`src/rtl/ifetch_pkg.sv`:
```
// Shared constants and types for the instruction fetch unit.
package ifetch_pkg;

   localparam int HW_BITS    = 16;
   localparam int ILEN_BYTES = 2;
   localparam int WORD_BYTES = 4;

   localparam logic [31:0] DEFAULT_RESET_PC = 32'h0000_0000;

   typedef enum logic {
      ST_IDLE,
      ST_REQ
   } fetch_state_t;

   // Halfwords taken from one fetched word: the low half is skipped when
   // the fetch target sits in the upper half of the word.
   function automatic logic [1:0] halves_from_word(input logic skip_lo);
      return skip_lo ? 2'd1 : 2'd2;
   endfunction

endpackage

```
`src/rtl/ifetch_if.sv`:
```
// Memory read port and decode-side instruction stream of the fetch unit.
interface ifetch_if
   import ifetch_pkg::*;
#(
   parameter int RV = 32
);

   logic                mem_req;
   logic [RV-1:0]       mem_addr;
   logic                mem_ack;
   logic [31:0]         mem_rdata;

   logic [HW_BITS-1:0]  ins;
   logic                idone;
   logic [RV-1:0]       ins_pc;
   logic                take;
   logic                redirect;
   logic [RV-1:0]       redirect_pc;

   // The fetch unit side.
   modport master (
      output mem_req, mem_addr, ins, idone, ins_pc,
      input  mem_ack, mem_rdata, take, redirect, redirect_pc
   );

   // Memory plus core side.
   modport slave (
      input  mem_req, mem_addr, ins, idone, ins_pc,
      output mem_ack, mem_rdata, take, redirect, redirect_pc
   );

endinterface

```
`src/rtl/ifetch_queue.sv`:
```
// Circular halfword FIFO: up to two pushes and one pop per cycle, flushable.
// The caller guarantees that pushes never exceed the free space.
module ifetch_queue
   import ifetch_pkg::*;
#(
   parameter  int QDEPTH = 4,
   localparam int AW     = $clog2(QDEPTH),
   localparam int CW     = AW + 1
) (
   input  logic               clk,
   input  logic               reset,
   input  logic               flush,
   input  logic [1:0]         push_cnt,
   input  logic [HW_BITS-1:0] push_a,
   input  logic [HW_BITS-1:0] push_b,
   input  logic               pop,
   output logic [HW_BITS-1:0] head,
   output logic [CW-1:0]      count
);

   logic [HW_BITS-1:0] mem [QDEPTH];
   logic [AW-1:0]      rd_ptr;
   logic [AW-1:0]      wr_ptr;

   // Storage writes; push_a lands first, push_b at the following slot.
   always_ff @(posedge clk) begin
      if (!reset && !flush) begin
         if (push_cnt != 2'd0) mem[wr_ptr] <= push_a;
         if (push_cnt == 2'd2) mem[wr_ptr + AW'(1)] <= push_b;
      end
   end

   // Pointer and occupancy bookkeeping; flush empties the queue.
   always_ff @(posedge clk) begin
      if (reset || flush) begin
         rd_ptr <= '0;
         wr_ptr <= '0;
         count  <= '0;
      end else begin
         wr_ptr <= wr_ptr + AW'(push_cnt);
         if (pop) rd_ptr <= rd_ptr + AW'(1);
         count  <= count + CW'(push_cnt) - CW'(pop);
      end
   end

   assign head = mem[rd_ptr];

endmodule

```
`src/rtl/ifetch.sv`:
```
// Instruction fetch unit: word reads from memory, split into halfword
// instructions, queued and presented one per cycle to decode.
//
//  state   | meaning
//  --------+-------------------------------------------------------------
//  ST_IDLE | no read outstanding; issue one when room for a full word
//  ST_REQ  | read outstanding, mem_req/mem_addr held until mem_ack;
//          | drop marks the response as stale (redirect happened)
module ifetch
   import ifetch_pkg::*;
#(
   parameter int            RV       = 32,
   parameter int            QDEPTH   = 4,
   parameter logic [RV-1:0] RESET_PC = RV'(DEFAULT_RESET_PC)
) (
   input  logic     clk,
   input  logic     reset,
   ifetch_if.master bus
);

   localparam int            CW        = $clog2(QDEPTH) + 1;
   localparam logic [RV-1:0] WORD_MASK = ~RV'(WORD_BYTES - 1);
   localparam logic [RV-1:0] HW_MASK   = ~RV'(ILEN_BYTES - 1);

   fetch_state_t       state;
   logic               req;
   logic [RV-1:0]      req_addr;
   logic               drop;
   logic               skip_lo;
   logic [RV-1:0]      pc;
   logic [RV-1:0]      faddr;

   logic [CW-1:0]      q_count;
   logic [HW_BITS-1:0] q_head;
   logic [1:0]         push_cnt;
   logic [HW_BITS-1:0] push_a;
   logic [HW_BITS-1:0] push_b;
   logic               pop;
   logic               idone;
   logic               room;

   assign idone = (q_count != '0);
   assign room  = (q_count <= CW'(QDEPTH - 2));

   // Queue push/pop decisions; a redirect suppresses both.
   always_comb begin
      push_cnt = 2'd0;
      push_a   = skip_lo ? bus.mem_rdata[31:16] : bus.mem_rdata[15:0];
      push_b   = bus.mem_rdata[31:16];
      pop      = idone && bus.take && !bus.redirect;
      if (state == ST_REQ && bus.mem_ack && !drop && !bus.redirect)
         push_cnt = halves_from_word(skip_lo);
   end

   // Request FSM with drop/skip_lo flags and the pc/faddr counters.
   always_ff @(posedge clk) begin
      if (reset) begin
         state    <= ST_IDLE;
         req      <= 1'b0;
         req_addr <= RESET_PC & WORD_MASK;
         drop     <= 1'b0;
         pc       <= RESET_PC;
         faddr    <= RESET_PC & WORD_MASK;
         skip_lo  <= RESET_PC[1];
      end else begin
         if (pop) pc <= pc + RV'(ILEN_BYTES);

         case (state)
            ST_IDLE: begin
               if (!bus.redirect && room) begin
                  state    <= ST_REQ;
                  req      <= 1'b1;
                  req_addr <= faddr;
               end
            end
            ST_REQ: begin
               if (bus.mem_ack) begin
                  state <= ST_IDLE;
                  req   <= 1'b0;
                  drop  <= 1'b0;
                  if (push_cnt != 2'd0) begin
                     faddr   <= faddr + RV'(WORD_BYTES);
                     skip_lo <= 1'b0;
                  end
               end else if (bus.redirect) begin
                  drop <= 1'b1;
               end
            end
            default: begin
               state <= ST_IDLE;
               req   <= 1'b0;
            end
         endcase

         // Redirect wins over the pc/faddr updates above.
         if (bus.redirect) begin
            pc      <= bus.redirect_pc & HW_MASK;
            faddr   <= bus.redirect_pc & WORD_MASK;
            skip_lo <= bus.redirect_pc[1];
         end
      end
   end

   ifetch_queue #(
      .QDEPTH (QDEPTH)
   ) u_queue (
      .clk      (clk),
      .reset    (reset),
      .flush    (bus.redirect),
      .push_cnt (push_cnt),
      .push_a   (push_a),
      .push_b   (push_b),
      .pop      (pop),
      .head     (q_head),
      .count    (q_count)
   );

   assign bus.mem_req  = req;
   assign bus.mem_addr = req_addr;
   assign bus.ins      = q_head;
   assign bus.idone    = idone;
   assign bus.ins_pc   = pc;

endmodule
```
`src/flat_wrapper.sv`:
```
// flat-port wrapper written by rule: the top's interface ports become plain ports
module ifetch_flat import ifetch_pkg::*;
#(
   parameter int            RV       = 32,
   parameter int            QDEPTH   = 4,
   parameter logic [RV-1:0] RESET_PC = RV'(DEFAULT_RESET_PC)
)
  (clk, reset, bus_mem_req, bus_mem_addr, bus_ins, bus_idone, bus_ins_pc, bus_mem_ack, bus_mem_rdata, bus_take, bus_redirect, bus_redirect_pc);
  ifetch_if #(.RV(RV)) bus_i ();
  input  logic clk;
  input  logic reset;
  output wire logic [$bits(bus_i.mem_req)-1:0] bus_mem_req;
  output wire logic [$bits(bus_i.mem_addr)-1:0] bus_mem_addr;
  output wire logic [$bits(bus_i.ins)-1:0] bus_ins;
  output wire logic [$bits(bus_i.idone)-1:0] bus_idone;
  output wire logic [$bits(bus_i.ins_pc)-1:0] bus_ins_pc;
  input wire logic [$bits(bus_i.mem_ack)-1:0] bus_mem_ack;
  input wire logic [$bits(bus_i.mem_rdata)-1:0] bus_mem_rdata;
  input wire logic [$bits(bus_i.take)-1:0] bus_take;
  input wire logic [$bits(bus_i.redirect)-1:0] bus_redirect;
  input wire logic [$bits(bus_i.redirect_pc)-1:0] bus_redirect_pc;
  assign bus_mem_req = bus_i.mem_req;
  assign bus_mem_addr = bus_i.mem_addr;
  assign bus_ins = bus_i.ins;
  assign bus_idone = bus_i.idone;
  assign bus_ins_pc = bus_i.ins_pc;
  assign bus_i.mem_ack = bus_mem_ack;
  assign bus_i.mem_rdata = bus_mem_rdata;
  assign bus_i.take = bus_take;
  assign bus_i.redirect = bus_redirect;
  assign bus_i.redirect_pc = bus_redirect_pc;
  ifetch #(.RV(RV), .QDEPTH(QDEPTH), .RESET_PC(RESET_PC)) u_core (.clk(clk), .reset(reset), .bus(bus_i));
endmodule
```
`config.mk`:
```
export PLATFORM = asap7
export DESIGN_NAME = ifetch_flat
export DESIGN_NICKNAME = d
export VERILOG_FILES = /design/src/rtl/ifetch_pkg.sv /design/src/rtl/ifetch_if.sv /design/src/rtl/ifetch_queue.sv /design/src/rtl/ifetch.sv /design/src/flat_wrapper.sv
export SDC_FILE = /design/constraint.sdc
export NUM_CORES = 1
export LEC_CHECK = 0
export BUFFER_PORTS_ARGS = -buffer_cell BUFx4_ASAP7_75t_R
export CORE_UTILIZATION = 45
export CORNER = BC
export DETAILED_ROUTE_END_ITERATION = 10
export PLACE_DENSITY = 0.73
export REMOVE_ABC_BUFFERS = 1
export SYNTH_ARGS = -nofsm -noshare
export SYNTH_HDL_FRONTEND = slang
export SYNTH_SLANG_ARGS = --single-unit
```
`constraint.sdc`:
```
# times in ps, capacitances in fF
create_clock -name clk -period 240 [get_ports clk]
set_input_delay 12 -clock clk [delete_from_list [all_inputs] [get_ports clk]]
set_output_delay 12 -clock clk [all_outputs]
set_load 5 [all_outputs]
```
`asap7_excerpts/config.mk`:
```
# Some lines of asap7/config.mk
# The design's config.mk overrides what is set with ?=.
export DONT_USE_CELLS          = *x1p*_ASAP7* *xp*_ASAP7*
export DONT_USE_CELLS          += SDF* ICG*
export MIN_ROUTING_LAYER       ?= M2
export MIN_CLK_ROUTING_LAYER   ?= M4
export MAX_ROUTING_LAYER       ?= M7
```
`asap7_excerpts/tech.lef`:
```
# Some lines of asap7/lef/asap7_tech_1x_201209.lef
LAYER M2
  TYPE ROUTING ;
  DIRECTION HORIZONTAL ;
  WIDTH 0.018 ;
  PITCH 0.045 0.036 ;
END M2
LAYER M3
  TYPE ROUTING ;
  DIRECTION VERTICAL ;
  PITCH 0.036 ;
  WIDTH 0.018 ;
END M3
LAYER M4
  TYPE ROUTING ;
  DIRECTION HORIZONTAL ;
  PITCH 0.048 ;
  WIDTH 0.024 ;
END M4
LAYER M5
  TYPE ROUTING ;
  DIRECTION VERTICAL ;
  PITCH 0.048 ;
  WIDTH 0.024 ;
END M5
LAYER M6
  TYPE ROUTING ;
  DIRECTION HORIZONTAL ;
  PITCH 0.064 ;
  WIDTH 0.032 ;
END M6
LAYER M7
  TYPE ROUTING ;
  DIRECTION VERTICAL ;
  PITCH 0.064 ;
  WIDTH 0.032 ;
  TYPE ROUTING ;
  DIRECTION VERTICAL ;
END M7
# Some lines of asap7/lef/asap7sc7p5t_28_R_1x_220121a.lef
SITE asap7sc7p5t
  CLASS CORE ;
  SIZE 0.054 BY 0.270 ;
END asap7sc7p5t
```
`asap7_excerpts/setRC.tcl`:
```
# Some lines of asap7/setRC.tcl
# kohm/um and fF/um, for estimates until the routed wires are extracted.
set_layer_rc -layer M2 -resistance 4.62311E-02 -capacitance 1.84542E-01
set_layer_rc -layer M3 -resistance 3.63251E-02 -capacitance 1.53955E-01
set_layer_rc -layer M4 -resistance 2.03083E-02 -capacitance 1.89434E-01
set_layer_rc -layer M5 -resistance 1.93005E-02 -capacitance 1.71593E-01
set_layer_rc -layer M6 -resistance 1.18619E-02 -capacitance 1.76146E-01
set_layer_rc -layer M7 -resistance 1.25311E-02 -capacitance 1.47030E-01
set_wire_rc -signal -resistance 3.23151E-02 -capacitance 1.73323E-01
set_wire_rc -clock -resistance 5.13971E-02 -capacitance 1.44549E-01
```
`asap7_excerpts/cells.lib`:
```
/* An excerpt, not the whole library; the values are those that the flow read. Cells: for some kinds
   of gate, the type with the most total area after synthesis. It also covers part of the worst
   setup path after synthesis. Delay tables are given for some arcs of that path, cut to the rows
   and columns near its slews and loads. Where several tables fit an arc's edges, the slowest sets
   its delay; tables that set no delay on this path are left out. Further tables are examples, with
   their first few index points only. Units and nominal conditions, the same in each file, are given
   once. Everything else is left out. */
/* asap7/lib/NLDM/asap7sc7p5t_AO_RVT_FF_nldm_211120.lib.gz */
library (asap7sc7p5t_AO_RVT_FF_nldm_211120) {
  delay_model : table_lookup;
  capacitive_load_unit (1,ff);
  leakage_power_unit : "1pW";
  time_unit : "1ps";
  voltage_unit : "1V";
  input_threshold_pct_fall : 50;
  input_threshold_pct_rise : 50;
  nom_temperature : 0;
  nom_voltage : 0.77;
  output_threshold_pct_fall : 50;
  output_threshold_pct_rise : 50;
  slew_lower_threshold_pct_fall : 10;
  slew_lower_threshold_pct_rise : 10;
  slew_upper_threshold_pct_fall : 90;
  slew_upper_threshold_pct_rise : 90;
  operating_conditions (PVT_0P77V_0C) {
    process : 1;
    temperature : 0;
    voltage : 0.77;
  }
  power_lut_template (power_template_7x7_x1) {
    variable_1 : input_transition_time;
    variable_2 : total_output_net_capacitance;
  }
  cell (AO21x1_ASAP7_75t_R) {
    area : 0.08748;
    leakage_power () {
      value : 82.0151;
    }
    pin (Y) {
      direction : output;
      function : "(A1 * A2) + (B)";
      internal_power () {
        related_pin : "B";
        when : "(!A1 * !A2)";
        rise_power (power_template_7x7_x1) {
          index_1 ("5, 10, 20");
          index_2 ("0.72, 1.44");
          values ( \
            "0.124563, 0.130423", \
            "0.118582, 0.123404", \
            "0.11508, 0.119451" \
          );
        }
      }
    }
    pin (A1) {
      direction : input;
      capacitance : 0.620008;
    }
    pin (A2) {
      direction : input;
      capacitance : 0.634173;
    }
    pin (B) {
      direction : input;
      capacitance : 0.634463;
    }
  }
}
/* asap7/lib/NLDM/asap7sc7p5t_INVBUF_RVT_FF_nldm_220122.lib.gz */
library (asap7sc7p5t_INVBUF_RVT_FF_nldm_211120) {
  lu_table_template (delay_template_7x7_x1) {
    variable_1 : input_net_transition;
    variable_2 : total_output_net_capacitance;
  }
  cell (INVx1_ASAP7_75t_R) {
    area : 0.04374;
    pin (Y) {
      direction : output;
      function : "!A";
      timing () {
        related_pin : "A";
        timing_sense : negative_unate;
        timing_type : combinational;
        cell_fall (delay_template_7x7_x1) {
          index_1 ("10, 20, 40");
          index_2 ("5.76, 11.52");
          values ( \
            "17.9746, 31.2557", \
            "21.2492, 34.4354", \
            "27.2499, 40.9069" \
          );
        }
      }
    }
    pin (A) {
      direction : input;
      capacitance : 0.683716;
    }
  }
}
/* asap7/lib/NLDM/asap7sc7p5t_SIMPLE_RVT_FF_nldm_211120.lib.gz */
library (asap7sc7p5t_SIMPLE_RVT_FF_nldm_250407) {
  lu_table_template (delay_template_7x7) {
    variable_1 : input_net_transition;
    variable_2 : total_output_net_capacitance;
  }
  cell (AND2x2_ASAP7_75t_R) {
    area : 0.08748;
    pin (Y) {
      direction : output;
      function : "(A * B)";
      timing () {
        related_pin : "B";
        timing_sense : positive_unate;
        timing_type : combinational;
        cell_rise (delay_template_7x7) {
          index_1 ("5, 10");
          index_2 ("1.44, 2.88");
          values ( \
            "14.5526, 17.064", \
            "16.0074, 18.5079" \
          );
        }
      }
    }
    pin (A) {
      direction : input;
      capacitance : 0.565527;
    }
    pin (B) {
      direction : input;
      capacitance : 0.577011;
    }
  }
  cell (FAx1_ASAP7_75t_R) {
    area : 0.20412;
    pin (CON) {
      direction : output;
      function : "(!A * !B) + (!A * !CI) + (!B * !CI)";
      timing () {
        related_pin : "CI";
        timing_sense : negative_unate;
        timing_type : combinational;
        when : "(!A * B)";
        cell_rise (delay_template_7x7) {
          index_1 ("5, 10, 20");
          index_2 ("0.72, 1.44");
          values ( \
            "13.4748, 17.357", \
            "14.9002, 18.8075", \
            "17.9819, 21.8717" \
          );
        }
      }
    }
    pin (SN) {
      direction : output;
      function : "(A * B * !CI) + (A * !B * CI) + (!A * B * CI) + (!A * !B * !CI)";
    }
    pin (A) {
      direction : input;
      capacitance : 2.04328;
    }
    pin (B) {
      direction : input;
      capacitance : 2.24198;
    }
    pin (CI) {
      direction : input;
      capacitance : 1.65129;
    }
  }
  cell (NAND2x1_ASAP7_75t_R) {
    area : 0.08748;
    cell_leakage_power : 73.0228;
    leakage_power () {
      value : 73.0228;
    }
    pin (Y) {
      direction : output;
      function : "(!A) + (!B)";
    }
    pin (A) {
      direction : input;
      capacitance : 1.07898;
    }
    pin (B) {
      direction : input;
      capacitance : 1.08055;
    }
  }
  cell (OR3x1_ASAP7_75t_R) {
    area : 0.08748;
    pin (Y) {
      direction : output;
      function : "(A) + (B) + (C)";
      timing () {
        related_pin : "C";
        timing_sense : positive_unate;
        timing_type : combinational;
        cell_fall (delay_template_7x7) {
          index_1 ("5, 10");
          index_2 ("0.72, 1.44, 2.88, 5.76");
          values ( \
            "19.7481, 22.3152, 26.5745, 33.9556", \
            "20.6325, 23.1986, 27.4568, 34.8433" \
          );
        }
      }
    }
    pin (A) {
      direction : input;
      capacitance : 0.653695;
    }
    pin (B) {
      direction : input;
      capacitance : 0.613187;
    }
    pin (C) {
      direction : input;
      capacitance : 0.646268;
    }
  }
  cell (XNOR2x2_ASAP7_75t_R) {
    area : 0.16038;
    pin (Y) {
      direction : output;
      function : "(A * B) + (!A * !B)";
      timing () {
        related_pin : "B";
        timing_sense : negative_unate;
        timing_type : combinational;
        when : "!A";
        cell_fall (delay_template_7x7) {
          index_1 ("20, 40");
          index_2 ("1.44, 2.88");
          values ( \
            "27.6704, 30.2613", \
            "30.3133, 32.8804" \
          );
        }
      }
    }
    pin (A) {
      direction : input;
      capacitance : 1.08224;
    }
    pin (B) {
      direction : input;
      capacitance : 1.01434;
    }
  }
}
/* asap7/lib/NLDM/asap7sc7p5t_SEQ_RVT_FF_nldm_220123.lib */
library (asap7sc7p5t_SEQ_RVT_FF_nldm_220123) {
  power_lut_template (passive_power_template_7x1) {
    variable_1 : input_transition_time;
  }
  cell (DFFHQNx1_ASAP7_75t_R) {
    area : 0.2916;
    leakage_power () {
      value : 150.698;
    }
    pin (QN) {
      direction : output;
      function : "IQN";
    }
    pin (CLK) {
      direction : input;
      capacitance : 0.52201;
      internal_power () {
        when : "(!D * !QN)";
        fall_power (passive_power_template_7x1) {
          index_1 ("5, 10");
          values ( \
            "0.729938, 0.724046" \
          );
        }
      }
    }
    pin (D) {
      direction : input;
      capacitance : 0.62135;
    }
    ff (IQN,IQNN) {
      clocked_on : "CLK";
      next_state : "!D";
    }
  }
}
```
* Yosys cells after proc, flatten, opt, wreduce, memory -nomap -nowiden *
Memory sizes are Yosys's and may differ from the RTL's. A register that Yosys moved wholly into a read port is not among the register bits.
Index checks and enable logic that the tools add are counted.

word-level totals
  flip-flop bits (word level) = 107
  RAM bits = 64
  input bits = 69
  output and inout bits = 82
  word-level logic and storage cells = 77
  memories kept = 1

cells by class
  add/sub/neg operators = 7
  order comparisons = 1
  equal/unequal tests = 3
  mux-type cells = 29
  bitwise operators = 1
  reduce and logical (&&, ||, !) cells = 23

memory list
  memory              depth  width  rd ports  clocked after memory_dff  wr ports  RTL line            source
  u_core.u_queue.mem  4      16     1         1                         2         ifetch_queue.sv:21  logic [HW_BITS-1:0] mem [QDEPTH];

operators with widths
  cell                                                            number
  two-way mux 32 bit                                              6
  adder 32 x 2 -> 32 bit, second input constant                   1
  adder 32 x 3 -> 32 bit, second input constant                   1
  two-way mux 1 bit                                               16
  two-way mux 16 bit                                              1
  nonzero test 2 bit                                              5
  two-way mux 2 bit                                               4
  logical AND 1 bit                                               7
  AND reduction 2 bit                                             3
  AND reduction 3 bit                                             2
  adder 2 x 1 -> 2 bit, second input constant                     2
  one-hot mux 1 bit (2 select lines)                              2
  adder 3 x 2 -> 3 bit                                            1
  less-or-equal comparator 3 x 2 -> 1 bit, second input constant  1
  zero test 1 bit                                                 3
  nonzero test 3 bit                                              1
  subtractor 3 x 1 -> 3 bit                                       1
  adder 2 bit                                                     1
  == test 2 bit, second input constant                            1
  inequality test 2 x 1 -> 1 bit, second input constant           1
  inequality test 2 bit, second input constant                    1
  OR reduction 2 bit                                              1
  logical OR 1 bit                                                1
  NOT 1 bit                                                       1

* Depth between registers and ports, before layout *
  depth in word-level cells = 9
  depth in mapped cells = 10
  depth with buffers taken out = 9

* By module *
Synthesis repeated with hierarchy kept, for this count alone.

second synthesis, totals
  cells, all modules = 1,160
  area, all modules = 142.417 µm²

modules (own cells, without submodules)
  module        times used  cells each  area each (µm²)  seq. area each (µm²)
  ifetch        1           669         81.488           27.702
  ifetch_queue  1           491         60.930           21.287

* Worst setup path after synthesis *
No wires, ideal clock.

  kind = reg-to-reg
  start = reg u_core.u_queue.count[0]
  end = reg u_core.u_queue.count[2]
  setup time = 15.0 ps
  data arrival time = 264.5 ps
  data required time = 225.0 ps
  setup slack = -39.5 ps
  stages on the path, launching flop included = 10
  path buffers = 0
  clock period less this slack = 279.5 ps
  path through = DFFHQNx1 -> AND3x1 -> INVx1 -> NAND2x1 -> XNOR2x2 -> OR3x1 -> FAx1 -> XNOR2x2 -> XNOR2x2 -> AND2x2

between the ends
  longest elaborated chain between the ends = 4
  elaborated cells between the ends (all ways) = 5
  classes of those cells = add/sub: 2; reduce/logical: 3

ends and longest elaborated chain
  what                             RTL line            source
  start, declared                  ifetch_queue.sv:18  output logic [CW-1:0] count
  start signal, assigned           ifetch_queue.sv:42  count <= count + CW'(push_cnt) - CW'(pop);
  nonzero test 3 bit               ifetch.sv:42        assign idone = (q_count != '0);
  net bus_idone                    flat_wrapper.sv:15  output wire logic [$bits(bus_i.idone)-1:0] bus_idone;
  logical AND 1 bit (2 in series)  ifetch.sv:50        pop = idone && bus.take && !bus.redirect;
  subtractor 3 x 1 -> 3 bit        ifetch_queue.sv:42

The timed path passes the listed nets, and every way through them passes these cells.
A chain may end at the register's enable or synchronous reset.

* Worst setup path after layout *
  start = reg u_core.pc[1], in the netlist u_core.bus.ins_pc[1]
  end = reg u_core.pc[29], in the netlist u_core.bus.ins_pc[29]

between the ends
  longest elaborated chain between the ends = 3

ends and longest elaborated chain
  what                    RTL line      source
  start, declared         ifetch.sv:30  logic [RV-1:0] pc;
  start signal, assigned  ifetch.sv:66  if (pop) pc <= pc + RV'(ILEN_BYTES);
  start signal, assigned  ifetch.sv:97  pc <= bus.redirect_pc & HW_MASK;
  adder 32 x 2 -> 32 bit  ifetch.sv:66
  two-way mux 32 bit      ifetch.sv:66
  two-way mux 32 bit      ifetch.sv:96  if (bus.redirect) begin

Every way passes these cells. The select of a mux whose other input is x is not followed.

* The excerpt's cells in the synthesized netlist *
instances and area
  cell type         number  total area (µm²)
  DFFHQNx1          168     48.989
  AO21x1            113     9.885
  NAND2x1           109     9.535
  INVx1             121     5.293
  OR3x1             56      4.899
  AND2x2            37      3.237
  XNOR2x2           16      2.566
  FAx1              1       0.204
  other types (30)  514     55.739
  all cells         1,135   140.347

* Cell delays on the worst setup path before layout *
No wires, ideal clock.

launch
  kind = reg-to-reg
  clock arrival at the launching flip-flop = 0.0 ps

arcs
  cell type  arc        transitions   slew at the input (ps)  load capacitance (fF)  cell delay (ps)
  DFFHQNx1   CLK to QN  rise to rise  0.0                     3.22                   42.1
  AND3x1     B to Y     rise to rise  27.8                    4.66                   32.8
  INVx1      A to Y     rise to fall  31.8                    8.53                   31.3
  NAND2x1    B to Y     fall to rise  46.1                    2.85                   23.9
  XNOR2x2    B to Y     rise to fall  28.3                    1.73                   29.3
  OR3x1      C to Y     fall to fall  9.4                     2.30                   25.7
  FAx1       CI to CON  fall to rise  16.5                    1.01                   18.5
  XNOR2x2    B to Y     rise to fall  29.1                    0.92                   27.9
  XNOR2x2    B to Y     fall to rise  7.5                     0.58                   19.6
  AND2x2     B to Y     rise to rise  6.5                     0.62                   13.6

at the end point
  data arrival time = 264.5 ps
  data required time = 225.0 ps
  setup slack = -39.5 ps

==> out/qor.csv <==
stage,metric,value,unit
pwr,power.density,18300,nW/um2
global_routing,grt_pass1_wl,5390,um
place,dp_hpwl,2370,um
setup_path,worstPathArrival,291,ps
place,gp_congestion,0.577,
clock_network,cts_sinks,168,
timing,max_slew.worst_pin.slew,137,ps
min_path,hold_class,primary input to register,
setup_path,reg2reg_from,u_core.bus.ins_pc[1]$_SDFFE_PP0P_,
setup_path,startpoint,u_core.bus.ins_pc[1]$_SDFFE_PP0P_,
job,cap_violations,0,
timing,setup_viol,0,
final_layout,area_growth,25.9,%
logic_synthesis,seq_area_frac_synth,34.9,%
setup_path,critPathMaxStageDelay,44,ps
route,antenna_left,0,
pwr,leakage,116,nW
logic_synthesis,async_reset_ff_share,0,%
logic_synthesis,yosysUniqueCellTypes,38,
timing,max-slew-margin-rel,57.3,%
final_layout,multi_input_area,79.2,um2
final_layout,final_cell_mix,"167 x DFFHQNx1, 154 x BUFx2, 148 x BUFx4",
timing,slew_violations,0,
logic_synthesis,synth_warnings,1,
timing,setup_tns,0,ps
logic_synthesis,syn_area_per_cell,0.124,um2
global_routing,gr-total-overflow,0,
final_layout,final_area,177,um2
clock_network,cts_buffer_depth,2,
floorplan,die_w,19.7,um
place,port_buffers,146,
floorplan,design.core.area,309,um2
setup_path,cp_data_required_time,297,ps
setup_path,end_kind,register,
floorplan,io_pins,151,
setup_path,crit_type,register to register,
floorplan,fp.dieH,19.7,um
clock_network,cts-root-buf,BUFx4,
setup_path,path_cells,OR5x1 -> BUFx3 -> OR4x1 -> OR5x1 -> NAND2x1 -> AO32x1 -> BUFx2,
route,vias,12100,
clock_network,cts_tree,done,
status,status,"finished, final reports clean",
route,drt-vias-per-instance,7.62,
pwr,ir_worst_vdd,7.27,mV
route,drc,0,
global_routing,grt_pass1_vias,10900,
logic_synthesis,ys_seq_elements,168,
setup_path,cpMostUsedCell,OR5x1,
clock_network,h-tree-depth,4,
floorplan,fp.dieArea,387,um2
final_layout,layout_commonest_cell,DFFHQNx1,
logic_synthesis,netlist_instances,1135,
final_layout,nets,1512,
place,dpl-instance-area,159,um2
route,dr.pass1.iters,4,
timing,layout_min_cycle_time,234,ps
final_layout,layout-drive-gt1-share,43.2,%
timing,fmax,4270,MHz
timing,clock_skew,6.53,ps
global_routing,grt_max_degree,59,
setup_path,worstSetupStartpointType,register,
floorplan,initial_core_util,45.4,%
route,wire_per_inst,2.22,um
timing,layout_worst_path_cycle_share,97.5,%
min_path,hold_start,bus_mem_rdata[0],
logic_synthesis,syn_area,140,um2
clock_network,clkTransAtPathRegs,14,ps
route,m4_length,453,um
final_layout,final_cell_count_no_fill,1585,
timing,hold_viol_final,0,
logic_synthesis,yosys_most_used_dff,DFFHQNx1,
clock_network,numCtsBuffers,17,
place,dpl.cell_count,1394,
setup_path,cp_slowest_cell,DFFHQNx1,
final_layout,fill_cells,1539,
timing,holdWs,2.41,ps
final_layout,insertedDiodeCount,0,
final_layout,regArea,49.0,um2
route,drt_iter0_markers,270,
setup_path,cp_max_fo,7,
global_routing,grt_use_total,10.8,%
clock_network,clk_latency,67,ps
route,drt_wl_total,3520,um
route,wl_m2,1260,um
floorplan,num_rows,65,
route,wl_m3,1710,um
through the flow:
stage               util (%)  setup slack [ps]  total power (W)
finish                  57.2              6.05          0.00323
global route            57.2            -0.783          0.00331
CTS                     56.8              7.65          0.00323
detailed placement      51.5              6.42          0.00223
global placement        51.5              9.90          0.00222
floorplan                  -              -144          0.00198
worst max-delay path, delay by kind of cell, from the launching register on:
| kind | cells | cell delay [ps] |
|---|---|---|
| AND/OR/NAND/NOR | 4 | 126 |
| flip-flops | 1 | 44 |
| buffers and inverters | 2 | 35 |
| AO/OA/AOI/OAI | 1 | 18 |
final cells by class:
cell class / count / share of cell area [%]
multi-input cells: 754 / 44.8
well taps: 130 / 2.15
tie cells: 3 / 0.0743
repair buffers: 376 / 19.1
clock inverters: 13 / 0.998
clock buffers: 19 / 2.10
inverters: 122 / 3.03
flip-flops and latches: 168 / 27.7
metal layers:
metal	global-route usage, %	vias to the layer above	share of wire (%)
M2	25.4	6488	36
M3	21.8	866	49
M5	2.36	0	2.4
M7	0	-	0
M6	0	0	0
M1	-	4605	-
M4	3.06	112	13
worst paths after layout:
path	to	slack (ps)	cells after the start
worst min-delay path	u_core.u_queue.mem[1][0]$_DFFE_PP_	2	4
worst max register to register	u_core.bus.ins_pc[29]$_SDFFE_PP0P_	6	7
worst max-delay path	u_core.bus.ins_pc[29]$_SDFFE_PP0P_	6	7
worst min register to register	u_core.u_queue.mem[2][14]$_DFFE_PP_	38	1
cell usage after synthesis, types with 3 or more instances:
cell type  number  share of area, %
DFFHQNx1      168                35
INVx1         121               3.8
AO21x1        113               7.0
NAND2x1       109               6.8
BUFx2          80               4.2
OA211x2        66               5.5
OA21x2         59               4.3
OR3x1          56               3.5
NOR2x1         43               2.7
AO32x1         38               3.2
AND2x2         37               2.3
OR4x1          27               2.0
OAI21x1        26               2.2
AND3x1         24               1.5
AOI211x1       20               2.5
NOR3x1         20               2.3
OR2x2          18               1.1
OA22x2         16               1.7
XNOR2x2        16               1.8
OR5x1          14               1.2
AOI21x1        13               1.1
BUFx3           8              0.50
AND4x1          7              0.51
OAI22x1         7              0.73
AND5x1          5              0.42
AO22x1          5              0.47
AO221x1         4              0.42
XNOR2x1         3              0.37
XOR2x2          3              0.34
where the power goes:
part           leakage [nW]  switching (W)  internal (W)
Clock                  4.61       0.000474      0.000474
Sequential             26.0      0.0000922       0.00124
Combinational          85.4       0.000418      0.000532
state kept, by name, summed over array words and instances, names as in the netlist, named ones only:
name / cells
u_core.drop: 1
u_core.u_queue.wr_ptr: 2
u_core.u_queue.count: 3
u_core.faddr: 30
u_core.bus.mem_req: 1
u_core.bus.mem_addr: 30
u_core.bus.ins_pc: 31
u_core.u_queue.mem: 64
u_core.state: 1
u_core.u_queue.rd_ptr: 2
u_core.skip_lo: 1
logic make-up (layout without fill, tap and decap cells):
logic type	after synthesis	in the layout	share of synthesized area, %
other cells	1	3	0.0312
compound gates	370	370	29.4
xor+xnor	22	22	2.55
flops	168	168	34.9
buf+inv	212	530	8.65
simple gates	361	361	24.3
fa+ha+maj	1	1	0.145
what timing repair did:
action / in CTS / in global routing
setup endpoints to repair: 13 / 4
setup buffers: 1 / 3
gates cloned: 0 / 2
pin swaps: 0 / 1
resized for setup: 0 / 4
hold buffers: 148 / 5
endpoints found under the hold margin: 128 / 5
Power figures use the tool's default switching activity.
